[config.mk]
export PLATFORM = asap7
export DESIGN_NAME = dsp_mult_arbiter
export DESIGN_NICKNAME = d
export VERILOG_FILES = /design/src/rtl/dsp_mult_arbiter.sv
export SDC_FILE = /design/constraint.sdc
export NUM_CORES = 1
export LEC_CHECK = 0
export ABC_AREA = 1
export CAP_MARGIN = 20
export CORE_ASPECT_RATIO = 0.8
export CORE_MARGIN = 2.5
export CORE_UTILIZATION = 30
export CORNER = BC
export CTS_CLUSTER_DIAMETER = 20
export DETAILED_ROUTE_END_ITERATION = 12
export DONT_BUFFER_PORTS = 1
export SLEW_MARGIN = 20
export SYNTH_ARGS = -nofsm -noshare
export SYNTH_HDL_FRONTEND = slang
export SYNTH_SLANG_ARGS = --single-unit
[constraint.sdc]
# times in ps, capacitances in fF
create_clock -name clk -period 211 [get_ports clk]
set_clock_uncertainty 20 [all_clocks]
set_input_delay 42.2 -clock clk [delete_from_list [all_inputs] [get_ports clk]]
set_output_delay 42.2 -clock clk [all_outputs]
set_load 10 [all_outputs]
[src/rtl/dsp_mult_arbiter.sv]
// dsp_mult_arbiter
//   Round-robin arbiter that time-shares one DSP48E1 signed multiplier
//   (AREG=BREG=MREG=PREG=1, OPMODEREG=1) between NUM_REQ requesters. Each
//   transfer loads the DSP operand registers and pushes a requester tag into
//   a shift register that runs in step with the DSP pipeline, so the product
//   leaving P can be returned with its requester ID.
//
//   Optional feature: define DSP_ARB_ACC_EN to enable accumulate bursts.
//   A burst locks the grant to one requester, uses P=P+M after the first
//   beat and returns only the final accumulated value.
//
// Ports
//   clk, rst_n          clock, asynchronous active-low reset
//   req_valid/req_ready per-requester handshake (ready is one-hot or zero)
//   req_a / req_b       packed signed operands, 25 / 18 bits per requester
//   req_acc / req_last  accumulate-burst controls (DSP_ARB_ACC_EN only)
//   dsp_*               DSP48E1 operand/control outputs, dsp_p product input
//   rsp_valid/id/data   one-cycle tagged product
//   busy                any issued operation still in flight
module dsp_mult_arbiter #(
    parameter int NUM_REQ = 2,
    parameter int DSP_LAT = 3,
    parameter int ID_W    = 3
) (
    input  logic                   clk,
    input  logic                   rst_n,
    input  logic [NUM_REQ-1:0]     req_valid,
    output logic [NUM_REQ-1:0]     req_ready,
    input  logic [NUM_REQ*25-1:0]  req_a,
    input  logic [NUM_REQ*18-1:0]  req_b,
    input  logic [NUM_REQ-1:0]     req_acc,
    input  logic [NUM_REQ-1:0]     req_last,
    output logic [29:0]            dsp_a,
    output logic [17:0]            dsp_b,
    output logic [6:0]             dsp_opmode,
    output logic [3:0]             dsp_alumode,
    output logic [4:0]             dsp_inmode,
    output logic                   dsp_ce,
    input  logic [47:0]            dsp_p,
    output logic                   rsp_valid,
    output logic [ID_W-1:0]        rsp_id,
    output logic [47:0]            rsp_data,
    output logic                   busy
);

    localparam logic [6:0] OP_IDLE = 7'b0000000;  // P = 0
    localparam logic [6:0] OP_MUL  = 7'b0000101;  // P = M
    localparam logic [6:0] OP_MAC  = 7'b0100101;  // P = P + M
    localparam logic [6:0] OP_HOLD = 7'b0100000;  // P = P (idle inside a burst)

    logic                      ce_q;
    logic [ID_W-1:0]           ptr_q, ptr_d;
    logic [29:0]               dsp_a_q, dsp_a_d;
    logic [17:0]               dsp_b_q, dsp_b_d;
    logic [6:0]                op_iss_q, op_iss_d;
    logic [6:0]                dsp_opmode_q;
    // Slot 0 lines up with dsp_a/dsp_b; slot DSP_LAT lines up with valid dsp_p.
    logic [DSP_LAT:0]            vld_pipe_q, vld_pipe_d;
    logic [DSP_LAT:0][ID_W-1:0]  id_pipe_q, id_pipe_d;
    logic                      rsp_valid_q, rsp_valid_d;
    logic [ID_W-1:0]           rsp_id_q, rsp_id_d;
    logic [47:0]               rsp_data_q, rsp_data_d;

    logic [NUM_REQ-1:0]        elig;
    logic                      hi_vld, lo_vld, gnt_vld, push_vld;
    logic [ID_W-1:0]           hi_idx, lo_idx, gnt_idx;
    logic [24:0]               sel_a;
    logic [17:0]               sel_b;

`ifdef DSP_ARB_ACC_EN
    logic                      burst_q, burst_d;
    logic [ID_W-1:0]           owner_q, owner_d;
    logic                      sel_acc, sel_last;
`else
    logic                      unused_acc;
    assign unused_acc = ^{req_acc, req_last};
`endif

    always_comb begin
        // Eligibility: nothing before the first post-reset clock, and only
        // the burst owner while an accumulate burst is open.
        for (int i = 0; i < NUM_REQ; i++) begin
            elig[i] = ce_q;
`ifdef DSP_ARB_ACC_EN
            if (burst_q && owner_q != ID_W'(i)) elig[i] = 1'b0;
`endif
        end

        // Rotating priority: lowest candidate at/above the pointer wins,
        // otherwise wrap to the lowest candidate overall. Descending scan
        // leaves the lowest index in each result.
        hi_vld = 1'b0;
        hi_idx = '0;
        lo_vld = 1'b0;
        lo_idx = '0;
        for (int i = NUM_REQ-1; i >= 0; i--) begin
            if (req_valid[i] && elig[i]) begin
                if (ID_W'(i) >= ptr_q) begin
                    hi_vld = 1'b1;
                    hi_idx = ID_W'(i);
                end
                lo_vld = 1'b1;
                lo_idx = ID_W'(i);
            end
        end
        gnt_vld = hi_vld | lo_vld;
        gnt_idx = hi_vld ? hi_idx : lo_idx;

        sel_a = '0;
        sel_b = '0;
`ifdef DSP_ARB_ACC_EN
        sel_acc  = 1'b0;
        sel_last = 1'b0;
`endif
        for (int i = 0; i < NUM_REQ; i++) begin
            req_ready[i] = gnt_vld && (gnt_idx == ID_W'(i));
            if (req_ready[i]) begin
                sel_a = req_a[25*i +: 25];
                sel_b = req_b[18*i +: 18];
`ifdef DSP_ARB_ACC_EN
                sel_acc  = req_acc[i];
                sel_last = req_last[i];
`endif
            end
        end

        ptr_d = ptr_q;
        if (gnt_vld) ptr_d = (gnt_idx == ID_W'(NUM_REQ-1)) ? '0 : gnt_idx + 1'b1;

        // Operands hold on idle cycles; only the opmode changes.
        dsp_a_d  = dsp_a_q;
        dsp_b_d  = dsp_b_q;
        op_iss_d = OP_IDLE;
        push_vld = 1'b0;
        if (gnt_vld) begin
            dsp_a_d  = {{5{sel_a[24]}}, sel_a};
            dsp_b_d  = sel_b;
            op_iss_d = OP_MUL;
            push_vld = 1'b1;
        end

`ifdef DSP_ARB_ACC_EN
        burst_d = burst_q;
        owner_d = owner_q;
        // An idle gap inside a burst must keep the partial sum in P.
        if (burst_q && !gnt_vld) op_iss_d = OP_HOLD;
        if (gnt_vld && sel_acc) begin
            op_iss_d = burst_q ? OP_MAC : OP_MUL;
            push_vld = sel_last;   // only the closing beat produces a response
            burst_d  = !sel_last;
            owner_d  = gnt_idx;
        end
`endif

        vld_pipe_d = {vld_pipe_q[DSP_LAT-1:0], push_vld};
        id_pipe_d  = {id_pipe_q[DSP_LAT-1:0], gnt_idx};

        rsp_valid_d = vld_pipe_q[DSP_LAT];
        rsp_id_d    = rsp_id_q;
        rsp_data_d  = rsp_data_q;
        if (vld_pipe_q[DSP_LAT]) begin
            rsp_id_d   = id_pipe_q[DSP_LAT];
            rsp_data_d = dsp_p;
        end
    end

    always_ff @(posedge clk or negedge rst_n) begin
        if (!rst_n) begin
            ce_q         <= 1'b0;
            ptr_q        <= '0;
            dsp_a_q      <= '0;
            dsp_b_q      <= '0;
            op_iss_q     <= '0;
            dsp_opmode_q <= '0;
            vld_pipe_q   <= '0;
            id_pipe_q    <= '0;
            rsp_valid_q  <= 1'b0;
            rsp_id_q     <= '0;
            rsp_data_q   <= '0;
        end else begin
            ce_q         <= 1'b1;
            ptr_q        <= ptr_d;
            dsp_a_q      <= dsp_a_d;
            dsp_b_q      <= dsp_b_d;
            op_iss_q     <= op_iss_d;
            // Extra stage so OPMODEREG sees the opmode when MREG holds M.
            dsp_opmode_q <= op_iss_q;
            vld_pipe_q   <= vld_pipe_d;
            id_pipe_q    <= id_pipe_d;
            rsp_valid_q  <= rsp_valid_d;
            rsp_id_q     <= rsp_id_d;
            rsp_data_q   <= rsp_data_d;
        end
    end

`ifdef DSP_ARB_ACC_EN
    always_ff @(posedge clk or negedge rst_n) begin
        if (!rst_n) begin
            burst_q <= 1'b0;
            owner_q <= '0;
        end else begin
            burst_q <= burst_d;
            owner_q <= owner_d;
        end
    end
    assign busy = (|vld_pipe_q) | burst_q;
`else
    assign busy = |vld_pipe_q;
`endif

    assign dsp_a       = dsp_a_q;
    assign dsp_b       = dsp_b_q;
    assign dsp_opmode  = dsp_opmode_q;
    assign dsp_alumode = 4'b0000;
    assign dsp_inmode  = 5'b00000;
    assign dsp_ce      = ce_q;
    assign rsp_valid   = rsp_valid_q;
    assign rsp_id      = rsp_id_q;
    assign rsp_data    = rsp_data_q;

endmodule
Word level (Yosys, flattened, before mapping):

Cells that the tools add are included.

* $add $sub $neg: 1
* order comparisons: 2
* equality and inequality tests: 1
* mux-type cells: 20
* bitwise operators: 1
* reductions and logical operators: 6

Operators by type and width (count)
* $mux 25: 2
* $mux 18: 2
* $mux 3: 6
* $mux 1: 10
* $ge 1x3->1 const A: 2
* $logic_and 1x1->1: 4
* $reduce_or 4->1: 1
* $add 3x1->3 const B: 1
* $eq 3x1->1 const B: 1
* $logic_not 3->1: 1
* $or 1x1->1: 1

* register bits: 129
* input port bits: 142
* output and inout port bits: 120
* word-level logic and storage cells: 45

Logic depth before layout (Yosys ltp):

Gate-level depths: netlist (run 1).

* depth after elaboration: 10
* mapped depth: 6
* depth with buffers taken out: 5

Worst setup path after synthesis (run 1):

No wires, ideal clock.

* kind: flip-flop to output port
* from: reg ce_q (netlist: dsp_ce)
* to: out req_ready[1]
* arrival time: 168.6 ps
* required time: 148.8 ps
* slack: -19.8 ps
* cell stages (with the launch flop): 6
* path buffers: 2
* cell sequence: DFFASRHQNx1 INVx3 NAND2x2 NOR2x2 BUFx3 BUFx2

RTL lines
* start, declared: line 51 `logic ce_q;`
* start signal, assigned: line 169 `ce_q <= 1'b0;`
* start signal, assigned: line 181 `ce_q <= 1'b1;`
* end, declared: line 28 `output logic [NUM_REQ-1:0] req_ready,`

Final worst setup path (run 1):

* from: reg ce_q (netlist: dsp_ce)
* to: out req_ready[1]

* cells in the longest elaborated chain, start to end: 7
* elaborated cells between the ends (all ways): 16
* classes of those cells: 1 x eq/ne; 11 x mux; 1 x bitwise; 3 x reduce/logical

RTL lines
* $logic_and 1x1->1: line 97 `if (req_valid[i] && elig[i]) begin`
* $mux 1: line 97
* $mux 3 / $mux 1 (equally long branches): line 98 `if (ID_W'(i) >= ptr_q) begin`
* $mux 3 / $mux 1 (equally long branches): line 97
* $mux 3: line 107 `gnt_idx = hi_vld ? hi_idx : lo_idx;`
* $eq 3x1->1: line 116 `req_ready[i] = gnt_vld && (gnt_idx == ID_W'(i));`
* $logic_and 1x1->1 *: line 116

Every way passes the cells marked *; elsewhere a longest branch is shown, timed or not.

==> results of run 1 <==
-- how the worst max path moves through the flow --
stage | to | slack (ps) | cells after the start
after floorplan | req_ready[0] | -5 | 4
after global placement | dsp_b[16] | 24 | 5
after detailed placement | dsp_a[2] | 23 | 5
after CTS | req_ready[0] | -24 | 5
after global routing | req_ready[1] | -30 | 5
final | req_ready[1] | -22 | 5
-- registers in the layout (all words and copies together), names as in the netlist, 3 cells and up --
register,flops
vld_pipe_q,4
dsp_a,25
id_pipe_d,3
rsp_data,48
dsp_b,18
-- routing by layer --
metal / up-vias / GRT usage
M7: - / 0
M6: 0 / 0
M5: 0 / 0.0262
M4: 121 / 0.0486
M3: 587 / 0.0993
M2: 3751 / 0.130
M1: 2685 / -
-- timing repair --
| item | 4_1_cts | 5_1_grt |
|---|---|---|
| hold endpoints to repair | 194 | 91 |
| gates cloned | 0 | 1 |
| hold buffers | 168 | 203 |
| pin swaps | 1 | 1 |
| setup endpoints to repair | 9 | 35 |
| setup buffers | 6 | 4 |
-- stage by stage --
step	hold WS (ps)	total power [mW]	instance area [um^2]	util	std cells
final	-9.43	2.19	119	0.444	1211
after global routing	-12.8	2.26	119	0.444	1211
after CTS	-33.1	2.10	103	0.385	1004
after detailed placement	11.1	1.57	88.4	0.329	814
after global placement	11.3	1.57	88.4	0.329	814
after floorplan	5.30	1.52	87.5	-	751
-- area by class of cell --
cell class              instances  area (um^2)
clock buffers                  11         1.06
clock inverters                 5        0.729
fillers                      1164          149
inverters                     147         6.49
multi-input cells             321         32.1
flip-flops and latches        103         39.0
well taps                     108         3.15
tie cells                     120         5.25
repair buffers                396         31.4
-- synth_stat cells --
cell type,count,share of area
AND2x2,44,0.047
AO21x1,50,0.053
AOI21x1,43,0.061
BUFx2,54,0.048
BUFx3,5,0.0053
BUFx4f,1,0.0014
DFFASRHQNx1,103,0.48
INVx1,146,0.078
INVx3,1,0.00089
NAND2x1,43,0.046
NAND2x2,1,0.0018
NOR2x1,51,0.054
NOR2x2,1,0.0018
OAI21x1,87,0.12
OR4x1,1,0.0012
TIEHIx1,1,0.00053
TIELOx1,1,0.00053
-- worst min-delay path: cells and delay by family --
| kind | cells | cell delay (ps) |
|---|---|---|
| AO/OA/AOI/OAI | 2 | 11 |
| buffers and inverters | 2 | 23 |
-- kinds of logic (layout without fill, tap and decap cells) --
| group | after synthesis | in the layout |
|---|---|---|
| AOI/OAI and AO/OA | 180 | 180 |
| buffers and inverters | 207 | 559 |
| DFF | 103 | 103 |
| other | 2 | 120 |
| and+or+nand+nor | 141 | 141 |
-- where the power goes --
group / internal (mW) / switching (mW)
clock: 0.135 / 0.275
sequential: 0.716 / 0.0631
combinational: 0.317 / 0.684
==> qor.yml, run 1 <==
layout:
  n_antenna_cell: 0
  layout.cells.most_common_list: "BUFx2 (372), INVx1 (144), TIEHIx1 (104)"
  mostFrequentLayoutCell: "BUFx2"
  finalNetCount: 1240
  areaGrowthSynthToFinish_pct: 45.2
  drive_above_1_share: 0.419
setup_path:
  worstPathCellList: "INVx3, NAND2x2, NOR2x2, BUFx6f, BUFx12f"
  critPathTopFamily: "flip-flops"
  endpoint_kind: "primary output"
  crit_slowest_cell: "DFFASRHQNx1"
  worstPathRequired_ps: 149
  worstSetupPathType: "reg -> out"
  rr_worst_depth: 9
  critPathLaunch: "dsp_ce"
  r2r_slack_ps: 6
  cp-start-kind: "flop"
  slowest_delay_ps: 51
  crit_arrival_ps: 171
  path_max_fanout: 8
  worst_r2r_endpoint: "dsp_a[7]"
  r2r-start: "dsp_ce"
  critPathBufInv: 3
clock_network:
  clk_latency_ps: 51
  cts_tree: "done"
  cts_sinks: 103
  cts.clk_slew.worst_paths_ps: 24
  htreeDepth: 3
  clockBufferDepth: 2
  numCtsBuffers: 9
  root_buffer: "BUFx4"
power_and_ir_drop:
  power.density_nw_per_um2: 18400
  p_leak_nw: 56.4
  peakVddDrop_mv: 4.32
global_route:
  grt_pass1_vias: 5698
  grt_pass1_wl_mm: 3.52
  grt_max_degree: 98
  overflow: 0
  track_usage: 0.0609
floorplan:
  die_y_um: 19.8
  num_io_pins: 262
  rows: 54
  start_util: 0.306
  die_w_um: 23.5
  core_area_um2: 268
  dieArea_um2: 465
placed_design:
  dp_hpwl_mm: 1.73
  dpl_worst_slack_ps: 23.4
  io_buffers: 0
  gp_congestion: 0.531
sta:
  tns_ps: -43.0
  rsz0062_at_grt: "yes"
  worst_slew_pin_slew_ps: 136
  post-route-min-period_ps: 233
  slew_viol_final: 0
  whs_ps: -9.43
  layout_setup_ws_ps: -21.8
  setup_viol: 3
  max_freq_mhz: 4290
  hold_viol_final: 31
  fin_crit_sh: 1.10
  relSlewSlack: 0.575
logic_synthesis:
  yosys.area_share.simple: 0.152
  synth_compound_area_frac: 0.238
  syn_inst: 633
  synthAdderAreaFrac: 0
  yosys_warnings: 1
  postSynthAreaPerCell_um2: 0.130
  synth_cell_types: 17
  syn_area_um2: 82.1
  synth_seq_cells: 103
  yosysSeqAreaShare: 0.476
  yosys.area_share.xor_xnor: 0
  synth_comb_area_leader: "compound AO/OA/AOI/OAI gates"
worst_hold_path:
  hold_start: "req_a[15]"
  hp-class: "in -> reg"
  worstHoldEndpoint: "dsp_a[15]"
  hold_depth: 4
route:
  dr.pass1.iters: 4
  ant_nets: 0
  drc: 0
  vias: 7144
  viasPerCell: 5.90
  drt-total-wl_mm: 2.64
  routedWlPerCell_um: 2.18
  top_layer_used: "M5"
  drt_iter0_drc: 175
  wl_m2_um: 900
  wl_m4_um: 457
  dr_wl_m3_mm: 1.09
outcome:
  status: "finished, violations left"
  failed_checks: "hold timing, setup timing"
job:
  maxCapViolCount: 0
Note: power is estimated with default switching activity, not from simulation.
==> run 2: changes to the inputs <==
--- a/config.mk
+++ b/config.mk
@@ -6,14 +6,14 @@
 export NUM_CORES = 1
 export LEC_CHECK = 0
 export ABC_AREA = 1
+export BUFFER_PORTS_ARGS = -buffer_cell BUFx2_ASAP7_75t_R
 export CAP_MARGIN = 20
 export CORE_ASPECT_RATIO = 0.8
-export CORE_MARGIN = 2.5
 export CORE_UTILIZATION = 30
 export CORNER = BC
 export CTS_CLUSTER_DIAMETER = 20
 export DETAILED_ROUTE_END_ITERATION = 12
-export DONT_BUFFER_PORTS = 1
+export MAX_ROUTING_LAYER = M5
 export SLEW_MARGIN = 20
 export SYNTH_ARGS = -nofsm -noshare
 export SYNTH_HDL_FRONTEND = slang
==> qor.yml, run 2 (synthesis gave the netlist of run 1 again) <==
route:
  vias: 7436
  drt_iter0_drc: 85
  dr.pass1.iters: 4
  viasPerCell: 5.60
  routedWlPerCell_um: 1.72
  drc: 0
  ant_nets: 0
  drt-total-wl_mm: 2.29
clock_network:
  cts_sinks: 103
  clockBufferDepth: 2
  numCtsBuffers: 9
  cts_tree: "done"
  clk_latency_ps: 51
  htreeDepth: 3
  cts.clk_slew.worst_paths_ps: 27
  root_buffer: "BUFx4"
floorplan:
  die_w_um: 20.5
  start_util: 0.306
  dieArea_um2: 344
  die_y_um: 16.8
  num_io_pins: 262
  core_area_um2: 268
  rows: 54
setup_path:
  critPathTopFamily: "flip-flops"
  worstPathRequired_ps: 149
  r2r-start: "dsp_ce"
  r2r_slack_ps: -0.5
  crit_slowest_cell: "DFFASRHQNx1"
  cp-start-kind: "flop"
  path_max_fanout: 3
  cp.depth: 5
  rr_worst_depth: 9
  critPathBufInv: 3
  slowest_delay_ps: 51
  endpoint_kind: "primary output"
  crit_arrival_ps: 169
  critPathLaunch: "dsp_ce"
  worstSetupPathType: "reg -> out"
  worstPathCellList: "INVx3, NAND2x2, NOR2x2, BUFx6f, BUFx12f"
  worst_r2r_endpoint: "dsp_b[14]"
  crit_end: "req_ready[1]"
power_and_ir_drop:
  seq_power_share: 0.332
  intPower_mw: 1.29
  p_comb_frac: 0.479
  p_clk_frac: 0.189
  peakVddDrop_mv: 4.19
  switching_power_mw: 1.06
  p_leak_nw: 63.8
  swShare: 0.450
  power.density_nw_per_um2: 18100
global_route:
  grt_max_degree: 98
  m3_usage: 0.134
  track_usage: 0.0996
  grt_busiest_layer: "M2"
  m2_usage: 0.182
  overflow: 0
  grt_pass1_vias: 7050
  grt_use_m4: 0.0415
  grt_pass1_wl_mm: 3.41
layout:
  final_core_util: 0.485
  largest_reg_flops: 48
  final_cell_count_no_fill: 1329
  mostFrequentLayoutCell: "BUFx2"
  finalNetCount: 1358
  n_fill_cell: 1377
  post-route-cell-area_um2: 130
  layout.cells.most_common_list: "BUFx2 (477), INVx1 (143), TIEHIx1 (104)"
  areaGrowthSynthToFinish_pct: 58.5
  n_antenna_cell: 0
  drive_above_1_share: 0.475
outcome:
  failed_checks: "setup timing"
  status: "finished, violations left"
sta:
  post-route-min-period_ps: 231
  layout_setup_ws_ps: -20.3
  worst_slew_pin_slew_ps: 161
  setup_viol: 10
  relSlewSlack: 0.496
  tns_ps: -57.2
  hold_viol_final: 0
  max_freq_mhz: 4320
  fin_crit_sh: 1.10
  rsz0062_at_grt: "yes"
  slew_viol_final: 0
placed_design:
  io_buffers: 241
  post_dp_cell_area_um2: 106
  dp.cells: 1051
  gp_congestion: 0.576
  dpl_worst_slack_ps: 19.5
  dp_hpwl_mm: 1.48
job:
  maxCapViolCount: 0
worst_hold_path:
  hp-class: "in -> reg"
==> run 2: worst min path at each step <==
stage,from,end,slack (ps),cells after the start
after detailed placement,id_pipe_d[9],id_pipe_q[9],11,1
after floorplan,rst_n,dsp_a[0],5,0
after global routing,dsp_p[46],rsp_data[46],0.01,4
final,req_a[46],dsp_a[21],1,6
after CTS,dsp_p[36],rsp_data[36],-21,2
after global placement,id_pipe_d[9],id_pipe_q[9],11,1
==> run 2: power by group through the flow <==
stage          Clock (mW)  Sequential, mW  Combinational (mW)
2_1_floorplan           0           0.787               0.737
3_3_place_gp            0           0.794               0.951
3_5_place_dp            0           0.794               0.954
4_1_cts             0.459           0.777                1.08
5_1_grt             0.476           0.786                1.17
6_report            0.444           0.779                1.13
==> run 2: metal layers <==
layer,share of wire,wire [um]
M5,0.040,92
M4,0.16,362
M3,0.41,946
M2,0.39,885
M6,0,0
M7,0,0
==> run 2: tightest hold or removal path: cells and delay by family <==
family,cells,cell delay [ps]
buf+inv,3,28
compound gates,2,11
simple gates,1,6
==> run 2: final cells by class <==
| class | instances | area (um^2) | area share |
|---|---|---|---|
| multi-input combinational | 321 | 32.5 | 0.250 |
| inverter | 147 | 6.50 | 0.0500 |
| clock buffer | 10 | 1.09 | 0.00840 |
| sequential | 103 | 39.0 | 0.300 |
| tap | 108 | 3.15 | 0.0242 |
| timing repair buffer | 514 | 41.5 | 0.319 |
| clock inverter | 6 | 1.08 | 0.00829 |
| tie | 120 | 5.25 | 0.0403 |
==> run 2: what timing repair did <==
| item | 4_1_cts | 5_1_grt |
|---|---|---|
| setup buffers | 7 | 4 |
| pin swaps | 1 | 5 |
| resized for setup | 17 | 35 |
| hold buffers | 217 | 30 |
| endpoints found under the hold margin | 101 | 20 |
| setup endpoints to repair | 10 | 38 |
| cloned | 0 | 5 |
==> run 2: per-stage QoR <==
stage                     total power [mW]  hold slack (ps)
after floorplan                       1.52             5.30
after global placement                1.74             11.1
after detailed placement              1.75             11.3
after CTS                             2.31            -20.8
after global routing                  2.43           0.0129
final                                 2.35             1.01
==> run 3: changes to the inputs <==
--- a/config.mk
+++ b/config.mk
@@ -8,7 +8,7 @@
 export ABC_AREA = 1
 export BUFFER_PORTS_ARGS = -buffer_cell BUFx2_ASAP7_75t_R
 export CAP_MARGIN = 20
-export CORE_ASPECT_RATIO = 0.8
+export CORE_ASPECT_RATIO = 2
 export CORE_UTILIZATION = 30
 export CORNER = BC
 export CTS_CLUSTER_DIAMETER = 20
==> qor.yml, run 3 (synthesis gave the netlist of run 1 again) <==
floorplan:
  dieArea_um2: 348
  rows: 86
  die_y_um: 25.4
  die_w_um: 13.7
  num_io_pins: 262
  core_area_um2: 271
  start_util: 0.303
sta:
  fin_crit_sh: 1.06
  post-route-min-period_ps: 223
  max_freq_mhz: 4490
  hold_viol_final: 0
  tns_ps: -23.5
  layout_setup_ws_ps: -11.8
  relSlewSlack: 0.691
  rsz0062_at_grt: "yes"
  worst_slew_pin_slew_ps: 98.7
  slew_viol_final: 0
  setup_viol: 2
outcome:
  failed_checks: "setup timing"
  status: "finished, violations left"
global_route:
  grt_pass1_vias: 7020
  grt_max_degree: 98
  grt_pass1_wl_mm: 3.44
  overflow: 0
  track_usage: 0.101
power_and_ir_drop:
  peakVddDrop_mv: 4.67
  p_comb_frac: 0.445
  p_leak_nw: 60.5
  seq_power_share: 0.319
  switching_power_mw: 1.02
  swShare: 0.417
  intPower_mw: 1.42
  power.density_nw_per_um2: 19100
  p_clk_frac: 0.235
worst_hold_path:
  hp-class: "in -> reg"
  worstHoldEndpoint: "dsp_b[11]"
  hold_depth: 5
  hold_start: "req_b[29]"
route:
  drt_iter0_drc: 81
  drc: 0
  ant_nets: 0
  routedWlPerCell_um: 1.64
  dr.pass1.iters: 4
  viasPerCell: 5.25
  vias: 7158
  drt-total-wl_mm: 2.24
placed_design:
  dp_hpwl_mm: 1.55
  post_dp_cell_area_um2: 108
  io_buffers: 241
  dp.cells: 1122
  gp_congestion: 0.583
setup_path:
  crit_arrival_ps: 161
  path_max_fanout: 3
  worstPathRequired_ps: 149
  worst_r2r_endpoint: "dsp_a[20]"
  endpoint_kind: "primary output"
  worstSetupPathType: "reg -> out"
  rr_worst_depth: 8
  r2r_slack_ps: 6
  cp-start-kind: "flop"
  r2r-start: "dsp_ce"
clock_network:
  cts.clk_slew.worst_paths_ps: 14
  numCtsBuffers: 9
  htreeDepth: 3
  cts_tree: "done"
  clockBufferDepth: 2
  cts_sinks: 103
  clk_latency_ps: 43
  root_buffer: "BUFx8"
layout:
  post-route-cell-area_um2: 128
  layout.cells.most_common_list: "BUFx2 (451), INVx1 (144), TIEHIx1 (104)"
  mostFrequentLayoutCell: "BUFx2"
  n_antenna_cell: 0
  largest_reg_flops: 48
  finalNetCount: 1328
  drive_above_1_share: 0.461
  areaGrowthSynthToFinish_pct: 56.2
  final_cell_count_no_fill: 1363
job:
  maxCapViolCount: 0
-- run 3: how the worst max path moves through the flow --
stage                      start           end  slack [ps]  cells past startpoint
floorplan                 dsp_ce  req_ready[0]          -5                      4
global placement    req_valid[0]  req_ready[0]          21                      5
detailed placement  req_valid[0]  req_ready[0]          21                      5
CTS                       dsp_ce  req_ready[0]         -14                      4
global route              dsp_ce  req_ready[1]         -19                      5
finish                    dsp_ce  req_ready[1]         -12                      5
-- run 3: critical path: stages (launching register included) --
cell	delay, ps
DFFASRHQNx1	50
INVx3	11
NAND2x2	13
NOR2x2	10
BUFx6f	15
BUFx12f	14
-- run 3: power groups by stage --
stage               Clock [mW]  Sequential [mW]  Combinational [mW]
floorplan                    0            0.787               0.737
global placement             0            0.794               0.949
detailed placement           0            0.794               0.953
CTS                      0.589            0.781                1.07
global route             0.609            0.786                1.13
finish                   0.575            0.780                1.09
-- run 3: through the flow --
step	total power [mW]	hold WS (ps)	utilization	setup slack [ps]
final	2.44	2.25	0.474	-11.8
after global routing	2.52	-0.391	0.474	-18.5
after CTS	2.44	0.00245	0.461	-14.5
after detailed placement	1.75	11.7	0.398	20.7
after global placement	1.74	11.3	0.398	21.0
after floorplan	1.52	5.30	-	-5.22
-- run 3: what timing repair did --
| action | 4_1_cts | 5_1_grt |
|---|---|---|
| endpoints found under the setup margin | 3 | 29 |
| cloned | 0 | 3 |
| hold buffers | 186 | 26 |
| hold endpoints to repair | 105 | 30 |
| setup buffers | 4 | 6 |
| pin swaps | 1 | 5 |
| resized for setup | 10 | 16 |
-- run 3: area by class of cell --
type / instances / area (um^2)
Tie cell: 120 / 5.25
Fill cell: 1422 / 143
Timing Repair Buffer: 484 / 37.4
Multi-Input combinational cell: 321 / 32.1
Tap cell: 172 / 5.02
Clock buffer: 14 / 2.46
Sequential cell: 103 / 39.0
Inverter: 147 / 6.49
Clock inverter: 2 / 0.423
-- run 3: per-layer routing --
metal,part of all wire,global-route usage,wire (um),vias up
M1,-,-,-,2861
M2,0.36,0.156,799,3746
M3,0.51,0.162,1130,428
M4,0.081,0.0267,182,123
M5,0.055,0.0340,124,0
M6,0,-,0,0
M7,0,-,0,-
